===== src/rtl/mem_arb_pkg.sv =====
// mem_arb_pkg: shared owner encoding and grant selection for mem_arbiter.
package mem_arb_pkg;

    typedef enum logic [1:0] {OWN_NONE, OWN_IF, OWN_D} owner_e;

    localparam int WORD_OFS_W = 2;

    function automatic owner_e sel_grant(input logic if_v, input logic d_v, input logic starved);
        return (d_v && !(if_v && starved)) ? OWN_D : (if_v ? OWN_IF : OWN_NONE);
    endfunction

endpackage


===== src/rtl/mem_arbiter.sv =====
// mem_arbiter: shares one single-port synchronous memory between fetch and data ports,
// data-first with a starvation guard that periodically forces a fetch grant.
module mem_arbiter
    import mem_arb_pkg::*;
#(
    parameter int ADDR_W       = 32,
    parameter int DATA_W       = 32,
    parameter int STARVE_LIMIT = 4
) (
    input  logic                       clk,
    input  logic                       reset,
    input  logic                       if_req_valid,
    output logic                       if_req_ready,
    input  logic [ADDR_W-1:0]          if_addr,
    output logic                       if_rsp_valid,
    output logic [DATA_W-1:0]          if_rdata,
    input  logic                       d_req_valid,
    output logic                       d_req_ready,
    input  logic [ADDR_W-1:0]          d_addr,
    input  logic                       d_we,
    input  logic [DATA_W/8-1:0]        d_wstrb,
    input  logic [DATA_W-1:0]          d_wdata,
    output logic                       d_rsp_valid,
    output logic [DATA_W-1:0]          d_rdata,
    output logic                       mem_en,
    output logic                       mem_we,
    output logic [DATA_W/8-1:0]        mem_wstrb,
    output logic [ADDR_W-WORD_OFS_W-1:0] mem_addr,
    output logic [DATA_W-1:0]          mem_wdata,
    input  logic [DATA_W-1:0]          mem_rdata
);

    localparam int CNT_W = STARVE_LIMIT > 0 ? $clog2(STARVE_LIMIT + 1) : 1;

    owner_e              owner_q, win;
    logic                we_q, sat, d_streak;
    logic [CNT_W-1:0]    starve_cnt_q, starve_cnt_d;
    logic [DATA_W-1:0]   if_rdata_q, d_rdata_q;
    logic [ADDR_W-1:0]   sel_addr;

    assign sat          = starve_cnt_q == CNT_W'(STARVE_LIMIT);
    assign win          = reset ? OWN_NONE : sel_grant(if_req_valid, d_req_valid, STARVE_LIMIT != 0 && sat);
    assign d_streak     = win == OWN_D && if_req_valid;
    assign starve_cnt_d = !d_streak ? '0 : sat ? starve_cnt_q : starve_cnt_q + 1'b1;

    assign if_req_ready = win == OWN_IF;
    assign d_req_ready  = win == OWN_D;
    assign sel_addr     = d_req_ready ? d_addr : if_addr;
    assign mem_en       = win != OWN_NONE;
    assign mem_we       = d_req_ready && d_we;
    assign mem_wstrb    = mem_we ? d_wstrb : '0;
    assign mem_addr     = (ADDR_W-WORD_OFS_W)'(sel_addr >> WORD_OFS_W);
    assign mem_wdata    = d_wdata;

    // Responses pass mem_rdata straight through; the _q copies hold it between responses.
    assign if_rsp_valid = !reset && owner_q == OWN_IF;
    assign d_rsp_valid  = !reset && owner_q == OWN_D;
    assign if_rdata     = if_rsp_valid ? mem_rdata : if_rdata_q;
    assign d_rdata      = d_rsp_valid ? (we_q ? '0 : mem_rdata) : d_rdata_q;

    always_ff @(posedge clk) begin
        if (reset) begin
            owner_q      <= OWN_NONE;
            we_q         <= 1'b0;
            starve_cnt_q <= '0;
            if_rdata_q   <= '0;
            d_rdata_q    <= '0;
        end else begin
            owner_q      <= win;
            we_q         <= mem_we;
            starve_cnt_q <= starve_cnt_d;
            if_rdata_q   <= if_rdata;
            d_rdata_q    <= d_rdata;
        end
    end

endmodule


===== config.mk =====
export PLATFORM = asap7
export DESIGN_NAME = mem_arbiter
export DESIGN_NICKNAME = d
export VERILOG_FILES = /design/src/rtl/mem_arb_pkg.sv /design/src/rtl/mem_arbiter.sv
export SDC_FILE = /design/constraint.sdc
export NUM_CORES = 1
export LEC_CHECK = 0
export BUFFER_PORTS_ARGS = -buffer_cell BUFx4_ASAP7_75t_R
export CORE_MARGIN = 1
export CORE_UTILIZATION = 49
export CORNER = TC
export DETAILED_ROUTE_END_ITERATION = 10
export PLACE_DENSITY = 0.87
export SLEW_MARGIN = 20
export SYNTH_ARGS = -nofsm -noshare
export SYNTH_HDL_FRONTEND = slang
export SYNTH_SLANG_ARGS = --single-unit
export TNS_END_PERCENT = 50

===== constraint.sdc =====
# times in ps, capacitances in fF
create_clock -name clk -period 661 [get_ports clk]
set_input_delay 99.15 -clock clk [delete_from_list [all_inputs] [get_ports clk]]
set_output_delay 99.15 -clock clk [all_outputs]
set_load 3 [all_outputs]

== After elaboration in Yosys (flattened, before gate mapping) ==
Cells that the tools add are included.
W data, S select, Z words.

* Register bits after elaboration: 70
* Memory bits (writable): 0
* Logic and storage cells: 30
* Latch bits: 0
* Memories kept: 0
* ROM bits: 0
* Output and inout port bits: 136

* Add/sub/neg operators: 1
* $mul: 0
* Shifts and indexed selects: 0
* Reduce and logical (&&, ||, !) cells: 10
* Equality and inequality tests: 5
* Bitwise gates (word level): 1
* Mux-type cells: 8
* Div/mod/pow operators: 0
* $lt $le $gt $ge: 0

{| class="wikitable"
|+ Operator list
! kind !! count
|-
| $mux W32 || 4
|-
| $logic_and A1 B1 Y1 || 6
|-
| $eq A2 B1 Y1 const B || 2
|-
| $eq A2 B2 Y1 const B || 2
|-
| $mux W2 || 2
|-
| $mux W4 || 1
|-
| $add A3 B1 Y3 const B || 1
|-
| $eq A3 B3 Y1 const B || 1
|-
| $logic_not A1 Y1 || 2
|-
| $reduce_bool A2 Y1 || 1
|-
| $reduce_or A2 Y1 || 1
|-
| $mux W1 || 1
|-
| $not A1 Y1 || 1
|}

== Logic depth before layout (Yosys ltp) ==
Gate-level depths: netlist of the first run.

* Word-level depth: 10
* Depth in mapped cells: 6

== Worst setup path after synthesis of the first run ==
No wires, ideal clock.

* Path kind: input to output
* Start point: in reset
* End point: out if_rdata[22]
* Cell stages on the path: 6
* Setup slack: 330.9 ps
* Data arrival time: 231.0 ps
* Path through: INVx2 AND3x1 BUFx6f BUFx6f NOR2x1 OR2x2

* Cells in the longest elaborated chain, start to end: 3

{| class="wikitable"
|+ RTL lines
! what !! RTL line !! RTL
|-
| start: declaration || mem_arbiter.sv:11 || <nowiki>input logic reset,</nowiki>
|-
| $logic_not A1 Y1 || mem_arbiter.sv:56 || <nowiki>assign if_rsp_valid = !reset && owner_q == OWN_IF;</nowiki>
|-
| $logic_and A1 B1 Y1 || mem_arbiter.sv:56 ||
|-
| named net if_rsp_valid || mem_arbiter.sv:15 || <nowiki>output logic if_rsp_valid,</nowiki>
|-
| $mux W32 || mem_arbiter.sv:58 || <nowiki>assign if_rdata = if_rsp_valid ? mem_rdata : if_rdata_q;</nowiki>
|-
| end: declaration || mem_arbiter.sv:16 || <nowiki>output logic [DATA_W-1:0] if_rdata,</nowiki>
|}

The timed path passes the listed nets, and every way through them passes these cells.

== Worst setup path in the final report of the first run ==
* Start point: reg owner_q[0]
* End point: out d_rdata[31]

* Cells in the longest elaborated chain, start to end: 3

{| class="wikitable"
|+ RTL lines
! what !! RTL line !! RTL
|-
| start: declaration || mem_arbiter.sv:35 || <nowiki>owner_e owner_q, win;</nowiki>
|-
| start signal: assignment || mem_arbiter.sv:69 || <nowiki>owner_q <= win;</nowiki>
|-
| $eq A2 B2 Y1 || mem_arbiter.sv:57 || <nowiki>assign d_rsp_valid = !reset && owner_q == OWN_D;</nowiki>
|-
| $logic_and A1 B1 Y1 || mem_arbiter.sv:57 ||
|-
| $mux W32 || mem_arbiter.sv:59 || <nowiki>assign d_rdata = d_rsp_valid ? (we_q ? '0 : mem_rdata) : d_rdata_q;</nowiki>
|-
| end: declaration || mem_arbiter.sv:24 || <nowiki>output logic [DATA_W-1:0] d_rdata,</nowiki>
|}

Every way passes these cells.

==> impl_metrics.env, run 1 <==
export IMPL_fin_crit_ps=507
export IMPL_skew_ps=3.82
export IMPL_drive_above_1_share=0.671
export IMPL_die_width_um=12.9
export IMPL_reg2reg_to="d_rdata_q[3]"
export IMPL_syn_to_final_growth_pct=33.0
export IMPL_crit_chain="INVx2, OR3x2, INVx2, BUFx6f, OA21x2, BUFx4"
export IMPL_final_hold_viol_count=0
export IMPL_crit_slowest_cell="INVx2"
export IMPL_finalWorstSetupSlack_ps=154
export IMPL_use_m2=0.194
export IMPL_hold_ws_ps=58.9
export IMPL_finalCritPeriodShare=0.768
export IMPL_cts_resized=0
export IMPL_final_common_cell="BUFx4"
export IMPL_cts_tree="done"
export IMPL_synth_cell_type_count=21
export IMPL_grt_busiest_layer="M2"
export IMPL_clock_path_buffers=2
export IMPL_cp_depth=6
export IMPL_cp_required_ps=562
export IMPL_diodes=0
export IMPL_yosys_register_bits=70
export IMPL_cts_root_buf="BUFx4"
export IMPL_hp_class="input port to register"
export IMPL_drv_cap=0
export IMPL_dp_slack_ps=162
export IMPL_core_um2=117
export IMPL_pin_count=273
export IMPL_htreeDepth=3
export IMPL_dr_wl_m3_um=598
export IMPL_synthCells=486
export IMPL_maxSlewHeadroom=0.260
export IMPL_grt_max_degree=68
export IMPL_hpwl_um=1070
export IMPL_clk_latency_ps=62
export IMPL_final_cells=721
export IMPL_dp_cells=705
export IMPL_synth_nets=623
export IMPL_endpoint="d_rdata[31]"
export IMPL_vias=4767
export IMPL_critical_path_max_stage_delay_ps=79
export IMPL_clock_sinks=70
export IMPL_slew_violations=0
export IMPL_num_rows=40
export IMPL_ys_seq_area_frac=0.351
export IMPL_port_buffers=204
export IMPL_numCtsBuffers=9
export IMPL_grtUsagem4=0.0760
export IMPL_worstRegToRegCells=5
export IMPL_post_route_util=0.660
export IMPL_postSynthAreaPerCell_um2=0.120
export IMPL_antenna_left=0
export IMPL_ys_warn_count=1
export IMPL_drt_initial_drc_count=105
export IMPL_nets=773
export IMPL_placed_cell_area_um2=75.2
export IMPL_total_power_uw=318
export IMPL_path_class="register to output port"
export IMPL_holdBufCountCts=0
export IMPL_avgRoutedWirePerCell_um=1.93
export IMPL_place_gp_congestion=0.575
export IMPL_path_max_fanout=37
export IMPL_rr_startpoint="owner_q[0]"
export IMPL_path_buf_inv=4
export IMPL_p_per_area_nw_per_um2=4110
export IMPL_mostFrequentLayoutCells="213 x BUFx4, 70 x DFFHQNx1, 66 x OA21x2"
export IMPL_finalSetupViolCount=0
export IMPL_nFillCells=591
export IMPL_grt_pass1_vias=4794
export IMPL_fin_tns_setup_ps=0
export IMPL_grt_usage=0.101
export IMPL_vias_per_cell=6.61
export IMPL_crit_start="owner_q[0]"
export IMPL_dr_wl_m4_um=250
export IMPL_arrival_ps=408
export IMPL_status="completed"
export IMPL_dr_pass1_iters=4
export IMPL_die_area_um2=166
export IMPL_detail_route_wirelength_um=1390
export IMPL_final_area_um2=77.3
export IMPL_post_cts_repair_setup_buffers=0
export IMPL_crit_top_cell="INVx2"
export IMPL_timing_fmax_mhz=1970
export IMPL_start_util=0.496
export IMPL_start_kind="register"
export IMPL_crit_family="buffers and inverters"
export IMPL_rrSetupSlack_ps=325
export IMPL_clk_pin_slew_worst_paths_ps=22
export IMPL_die_h_um=12.9
export IMPL_irDropWorstVdd_v=0.00231
export IMPL_worst_pin_slew_ps=237
export IMPL_grtUsagem3=0.185
export IMPL_critPathCaptureType="output port"
export IMPL_rsz0062_at_grt="false"
export IMPL_grt_overflow_total=0
export IMPL_netlist_area_um2=58.1
export IMPL_grt_first_pass_wirelength_um=2200
export IMPL_wirelength_m2_um=458
export IMPL_drc=0
export IMPL_p_leak_nw=86.9
[synthesized netlist by cell type (all sizes together)]
cell | instances | area share
OAI21 | 1 | 0.0020
AND3 | 37 | 0.056
OA21 | 66 | 0.12
AND2 | 37 | 0.056
BUF | 69 | 0.11
DFFHQN | 70 | 0.35
OR2 | 32 | 0.048
INV | 40 | 0.031
XOR2 | 1 | 0.0028
AO21 | 63 | 0.10
OR3 | 2 | 0.0035
NOR2 | 32 | 0.048
OA211 | 34 | 0.068
NAND2 | 2 | 0.0040
[logic make-up (layout without fill, tap and decap cells)]
group | after synthesis | in the layout | share of synthesized area
simple gates | 142 | 142 | 0.215
buf+inv | 109 | 264 | 0.143
flops | 70 | 70 | 0.351
compound gates | 164 | 164 | 0.288
xor+xnor | 1 | 1 | 0.00276
[where the power goes]
group | internal, mW | switching [mW]
sequential | 0.130 | 0.00216
combinational | 0.0487 | 0.0332
clock | 0.0594 | 0.0435
total | 0.239 | 0.0789
[layer usage]
metal | vias to the layer above | share of wire
M6 | 0 | 0.0022
M1 | 1889 | -
M5 | 18 | 0.057
M7 | - | 0
M4 | 125 | 0.18
M3 | 348 | 0.43
M2 | 2387 | 0.33
[worst reg2reg max path: stages (launching register included)]
cell and delay [ps]:
DFFHQNx1 56, INVx2 9, OR3x2 79, INVx2 85, BUFx6f 48, OA211x2 48
[worst min-delay path by stage]
stage | startpoint | to | slack [ps] | cells after the start
3_3_place_gp | if_rdata_q[28] | if_rdata_q[28] | 74 | 2
5_1_grt | d_we | we_q | 54 | 2
3_5_place_dp | if_rdata_q[4] | if_rdata_q[4] | 74 | 2
6_report | d_we | we_q | 59 | 2
4_1_cts | d_we | we_q | 57 | 2
2_1_floorplan | if_rdata_q[10] | if_rdata_q[10] | 72 | 2
[layout make-up]
class	instances	area [um2]	area share
tap	80	2.33	0.0302
sequential	70	20.4	0.264
clock buffer	16	2.14	0.0277
multi-input combinational	307	29.4	0.380
inverter	40	1.81	0.0234
timing repair buffer	208	21.2	0.274
[sequential cells by signal (all words and copies together) (netlist names)]
| signal | flops |
|---|---|
| we_q | 1 |
| starve_cnt_q | 3 |
| d_rdata_q | 32 |
| owner_q | 2 |
| if_rdata_q | 32 |
Power figures use the tool's default switching activity.
==> run 2: changes to the inputs <==
ABC_AREA = 1   (was unset)
CORE_UTILIZATION = 43   (was 49)
PLACE_DENSITY = 0.78   (was 0.87)
clock period = 420 ps   (was 661 ps; I/O delays follow)
==> run 2 against run 1 <==
Net effect:
- largest power group unchanged
- design area rose by 16%
- setup slack got worse by 140 ps
- clock skew fell by 0.67 ps
- total power rose by 58%
- die area rose by 29%
- sequential cell count did not move
- worst hold slack got worse by 22 ps
- register-to-register slack got worse by 170 ps
- clock power rose by 53%
==> impl_metrics.env, run 2 <==
export IMPL_status="completed"
export IMPL_cts_root_buf="BUFx4"
export IMPL_hold_end="if_rdata_q[11]"
export IMPL_post_route_util=0.575
export IMPL_final_common_cell="BUFx4"
export IMPL_holdBufCountCts=0
export IMPL_post_cts_repair_setup_buffers=0
export IMPL_drt_initial_drc_count=84
export IMPL_synth_area_top_cells="DFFHQNx1 30%, NAND2x1 21%, AOI21x1 11%"
export IMPL_core_um2=156
export IMPL_synth_comb_area_leader="simple AND/OR/NAND/NOR gates"
export IMPL_clock_sinks=70
export IMPL_synthCells=594
export IMPL_antenna_left=0
export IMPL_diodes=0
export IMPL_nets=886
export IMPL_final_area_um2=89.9
export IMPL_crit_family="simple AND/OR/NAND/NOR gates"
export IMPL_reg2reg_to="if_rdata_q[1]"
export IMPL_seqCellArea_um2=20.4
export IMPL_netlist_area_um2=68.6
export IMPL_drc=0
export IMPL_postSynthAreaPerCell_um2=0.115
export IMPL_path_class="register to output port"
export IMPL_worst_pin_slew_ps=229
export IMPL_path_max_fanout=31
export IMPL_synth_most_common_cell="NAND2x1"
export IMPL_htreeDepth=3
export IMPL_vias=5305
export IMPL_finalCritPeriodShare=0.957
export IMPL_crit_slowest_cell="DFFHQNx2"
export IMPL_ys_seq_area_frac=0.298
export IMPL_irDropWorstVdd_v=0.00163
export IMPL_skew_ps=3.15
export IMPL_die_width_um=14.6
export IMPL_start_util=0.439
export IMPL_rsz0062_at_grt="false"
export IMPL_syn_to_final_growth_pct=31.2
export IMPL_fin_tns_setup_ps=0
export IMPL_rrSetupSlack_ps=156
export IMPL_hp_class="input port to register"
export IMPL_dr_wl_m4_um=249
export IMPL_synth_main_ff_cell="DFFHQNx1"
export IMPL_clk_latency_ps=61
export IMPL_hold_start="mem_rdata[11]"
export IMPL_path_buf_inv=2
export IMPL_synth_xor_area_frac=0.00468
export IMPL_port_buffers=204
export IMPL_numCtsBuffers=9
export IMPL_place_gp_congestion=0.563
export IMPL_yosys_register_bits=70
export IMPL_timing_fmax_mhz=2490
export IMPL_final_hold_viol_count=0
export IMPL_grt_pass1_vias=5348
export IMPL_cp_required_ps=357
export IMPL_critPathCaptureType="output port"
export IMPL_grt_usage=0.0904
export IMPL_mostFrequentLayoutCells="213 x BUFx4, 162 x NAND2x1, 79 x INVx1"
export IMPL_crit_chain="AND3x4, BUFx6f, OR2x2, NAND2x1, BUFx4"
export IMPL_synth_nets=731
export IMPL_vias_per_cell=6.28
export IMPL_rr_startpoint="owner_q[1]"
export IMPL_die_h_um=14.6
export IMPL_grt_first_pass_wirelength_um=2510
export IMPL_avgRoutedWirePerCell_um=1.87
export IMPL_min_path_cells=3
export IMPL_maxSlewHeadroom=0.284
export IMPL_arrival_ps=339
export IMPL_wirelength_m2_um=525
export IMPL_pin_count=273
export IMPL_synth_largest_area_cell="DFFHQNx1"
export IMPL_fin_crit_ps=402
export IMPL_drv_cap=0
export IMPL_synthSimpleGateAreaFrac=0.391
export IMPL_synth_compound_area_frac=0.163
export IMPL_dr_wl_m3_um=717
export IMPL_worstRegToRegCells=4
export IMPL_critical_path_max_stage_delay_ps=87
export IMPL_reg_largest_list="d_rdata_q (32), if_rdata_q (32), starve_cnt_q (3)"
export IMPL_slew_violations=0
export IMPL_finalSetupViolCount=0
export IMPL_placed_cell_area_um2=87.0
export IMPL_drive_above_1_share=0.359
export IMPL_hpwl_um=1240
export IMPL_start_kind="register"
export IMPL_multiInputGateArea_um2=38.3
export IMPL_detail_route_wirelength_um=1580
export IMPL_p_per_area_nw_per_um2=5570
export IMPL_num_rows=46
export IMPL_synth_top_cells_by_count="162 x NAND2x1, 79 x INVx1, 70 x DFFHQNx1"
export IMPL_die_area_um2=214
export IMPL_synthDominantCellAreaShare=0.298
export IMPL_yosys_area_share_adder=0
export IMPL_dr_pass1_iters=2
export IMPL_clk_pin_slew_worst_paths_ps=23
export IMPL_synth_cell_type_count=21
export IMPL_clock_path_buffers=2
export IMPL_p_leak_nw=88.5
export IMPL_grt_max_degree=96
export IMPL_nFillCells=814
export IMPL_grt_overflow_total=0
export IMPL_cts_tree="done"
export IMPL_ys_warn_count=1
export IMPL_async_reset_ff_frac=0
-- run 2: cell types whose count changed after synthesis, moves of 34 or more --
cell     previous run  this run
INVx1              36        79
AND2x2             37         1
OA21x2             66         0
OA211x2            34         0
AO21x1             34         0
AND3x1             37         3
AOI21x1             0        65
NAND2x1             1       162
-- run 2: area by class of cell --
class                      count  share of cell area
clock inverter                 1            0.000811
sequential                    70               0.227
tap                           92              0.0298
multi-input combinational    371               0.426
inverter                      80              0.0392
clock buffer                  14              0.0217
timing repair buffer         217               0.255
-- run 2: per-stage QoR --
stage                     hold WS [ps]  instances  total power [mW]  worst slack, ps
after CTS                         34.4        843             0.502             4.95
after global routing              33.0        845             0.515             2.44
after floorplan                   64.5        594             0.299              140
final                             36.4        845             0.501             18.1
after global placement            65.3        828             0.348             32.6
after detailed placement          65.8        828             0.349             27.7
-- run 2: power by group --
part	internal, mW	switching, mW
registers	0.203	0.00209
clock network	0.0895	0.0687
logic	0.0661	0.0714
-- run 2: metal layers --
layer	global-route usage	part of all wire	vias to the layer above
M1	-	-	2138
M2	0.177	0.33	2677
M3	0.174	0.45	345
M4	0.0605	0.16	133
M5	0.0318	0.056	12
M6	0.00181	0.00063	0
M7	0	0	-
-- run 2: worst register-to-register path, stage by stage (launching register included) --
cell and delay, ps:
DFFHQNx2 87, AND3x4 68, BUFx6f 47, OR2x2 36, AOI21x1 13
-- run 2: timing repair --
| action | CTS | global route |
|---|---|---|
| endpoints found under the setup margin | 0 | 18 |
| gates resized for setup | 0 | 1 |
| endpoints found under the hold margin | 0 | 0 |
-- run 2: worst max path at each step --
| stage | startpoint | to | slack, ps | cells past startpoint |
|---|---|---|---|---|
| detailed placement | reset | if_req_ready | 28 | 6 |
| CTS | owner_q[1] | if_rdata[6] | 5 | 5 |
| finish | owner_q[1] | if_rdata[0] | 18 | 5 |
| floorplan | starve_cnt_q[0] | mem_addr[10] | 140 | 7 |
| global placement | reset | if_req_ready | 33 | 6 |
| global route | owner_q[1] | if_rdata[13] | 2 | 5 |
-- run 2: cells by family after synthesis --
family                 Yosys count
AO/OA/AOI/OAI                   96
XOR/XNOR                         2
buffers and inverters          153
flip-flops                      70
AND/OR/NAND/NOR                273
==> run 3: changes to the inputs <==
CORE_ASPECT_RATIO = 1.4   (was unset)
==> run 3 against run 2 <==
Net effect:
- utilization fell by 0.29 points
- count of clock-buffer cells in the layout down 1
- critical endpoint is now mem_en
- die area grew 0.33%
- critical path depth up 2
- non-clock buffer count unchanged
- sequential cell count did not move
- cell count rose by 2.2%
==> impl_metrics.env, run 3 (synthesis gave the netlist of run 2 again) <==
export IMPL_path_max_fanout=33
export IMPL_worstRegToRegCells=6
export IMPL_die_area_um2=215
export IMPL_cts_resized=0
export IMPL_grtUsagem4=0.0652
export IMPL_numCtsBuffers=9
export IMPL_crit_family="simple AND/OR/NAND/NOR gates"
export IMPL_dr_wl_m3_um=713
export IMPL_pin_count=273
export IMPL_wirelength_m2_um=477
export IMPL_dp_slack_ps=29.6
export IMPL_num_rows=55
export IMPL_nFillCells=850
export IMPL_place_gp_congestion=0.554
export IMPL_path_class="register to output port"
export IMPL_reg_largest_list="d_rdata_q (32), if_rdata_q (32), starve_cnt_q (3)"
export IMPL_slew_violations=0
export IMPL_port_buffers=204
export IMPL_hold_start="mem_rdata[20]"
export IMPL_fin_tns_setup_ps=0
export IMPL_status="completed"
export IMPL_drive_above_1_share=0.358
export IMPL_clock_sinks=70
export IMPL_reg2reg_to="owner_q[1]"
export IMPL_drc=0
export IMPL_timing_fmax_mhz=2510
export IMPL_vias_per_cell=5.99
export IMPL_die_h_um=16.9
export IMPL_finalCritPeriodShare=0.947
export IMPL_start_util=0.434
export IMPL_rrSetupSlack_ps=170
export IMPL_hp_class="input port to register"
export IMPL_syn_to_final_growth_pct=31.9
export IMPL_finalWorstSetupSlack_ps=22.2
export IMPL_arrival_ps=335
export IMPL_crit_chain="NAND2x1, NOR2x1, AOI21x1, BUFx10, NAND2x1, NAND2x1, BUFx4"
export IMPL_p_per_area_nw_per_um2=5510
export IMPL_rr_startpoint="starve_cnt_q[0]"
export IMPL_hold_ws_ps=33.7
export IMPL_final_common_cell="BUFx4"
export IMPL_holdBufCountCts=0
export IMPL_clock_path_buffers=2
export IMPL_grt_usage=0.0864
export IMPL_maxSlewHeadroom=0.536
export IMPL_total_power_uw=498
export IMPL_post_cts_repair_setup_buffers=0
export IMPL_grt_max_degree=96
export IMPL_final_area_um2=90.5
export IMPL_path_buf_inv=2
export IMPL_dr_wl_m4_um=226
export IMPL_cts_tree="done"
export IMPL_grt_overflow_total=0
export IMPL_htreeDepth=3
export IMPL_crit_slowest_cell="DFFHQNx1"
export IMPL_core_um2=158
export IMPL_hpwl_um=1190
export IMPL_avgRoutedWirePerCell_um=1.75
export IMPL_drv_cap=0
export IMPL_use_m2=0.152
export IMPL_diodes=0
export IMPL_grtUsagem3=0.175
export IMPL_antenna_left=0
export IMPL_cts_root_buf="BUFx4"
export IMPL_nets=886
export IMPL_irDropWorstVdd_v=0.00311
export IMPL_drt_initial_drc_count=56
export IMPL_grt_busiest_layer="M3"
export IMPL_crit_top_cell="NAND2x1"
export IMPL_p_leak_nw=88.5
export IMPL_dp_cells=846
export IMPL_worst_pin_slew_ps=149
export IMPL_post_route_util=0.573
export IMPL_skew_ps=3.68
export IMPL_clk_pin_slew_worst_paths_ps=24
export IMPL_hold_end="if_rdata_q[20]"
export IMPL_final_hold_viol_count=0
export IMPL_critical_path_max_stage_delay_ps=74
export IMPL_final_cells=864
export IMPL_start_kind="register"
export IMPL_fin_crit_ps=398
export IMPL_critPathCaptureType="output port"
export IMPL_cp_required_ps=357
export IMPL_rsz0062_at_grt="false"
export IMPL_grt_pass1_vias=5338
export IMPL_min_path_cells=3
export IMPL_vias=5179
export IMPL_detail_route_wirelength_um=1510
export IMPL_dr_pass1_iters=4
export IMPL_finalSetupViolCount=0
export IMPL_die_width_um=12.7
export IMPL_mostFrequentLayoutCells="213 x BUFx4, 162 x NAND2x1, 79 x INVx1"
export IMPL_grt_first_pass_wirelength_um=2430
export IMPL_placed_cell_area_um2=87.5
export IMPL_clk_latency_ps=63
[run 3: power by group]
group | internal, mW | switching, mW
Clock | 0.0840 | 0.0724
Sequential | 0.203 | 0.00161
Combinational | 0.0660 | 0.0713
[run 3: worst max path at each step]
stage	from	end	slack [ps]	cells past startpoint
after floorplan	starve_cnt_q[0]	mem_addr[10]	140	7
after global placement	reset	if_req_ready	34	6
after detailed placement	reset	if_req_ready	30	6
after CTS	starve_cnt_q[0]	mem_en	14	7
after global routing	starve_cnt_q[0]	mem_en	7	7
final	starve_cnt_q[0]	mem_en	22	7
[run 3: routing by layer]
metal	up-vias	part of all wire
M7	-	0
M6	0	0.0027
M5	18	0.057
M4	124	0.15
M3	322	0.47
M2	2576	0.32
M1	2139	-
[run 3: tightest hold or removal path, delay by kind of cell]
| kind | cells | cell delay, ps |
|---|---|---|
| buffers and inverters | 1 | 23 |
| AO/OA/AOI/OAI | 1 | 11 |
| AND/OR/NAND/NOR | 1 | 16 |
[run 3: area by class of cell]
class | instances | area (um2) | share of cell area
Multi-Input combinational cell | 371 | 38.3 | 0.424
Timing Repair Buffer | 217 | 22.9 | 0.254
Sequential cell | 70 | 20.4 | 0.226
Inverter | 80 | 3.53 | 0.0390
Tap cell | 110 | 3.21 | 0.0355
Clock buffer | 13 | 1.79 | 0.0198
Clock inverter | 3 | 0.248 | 0.00274
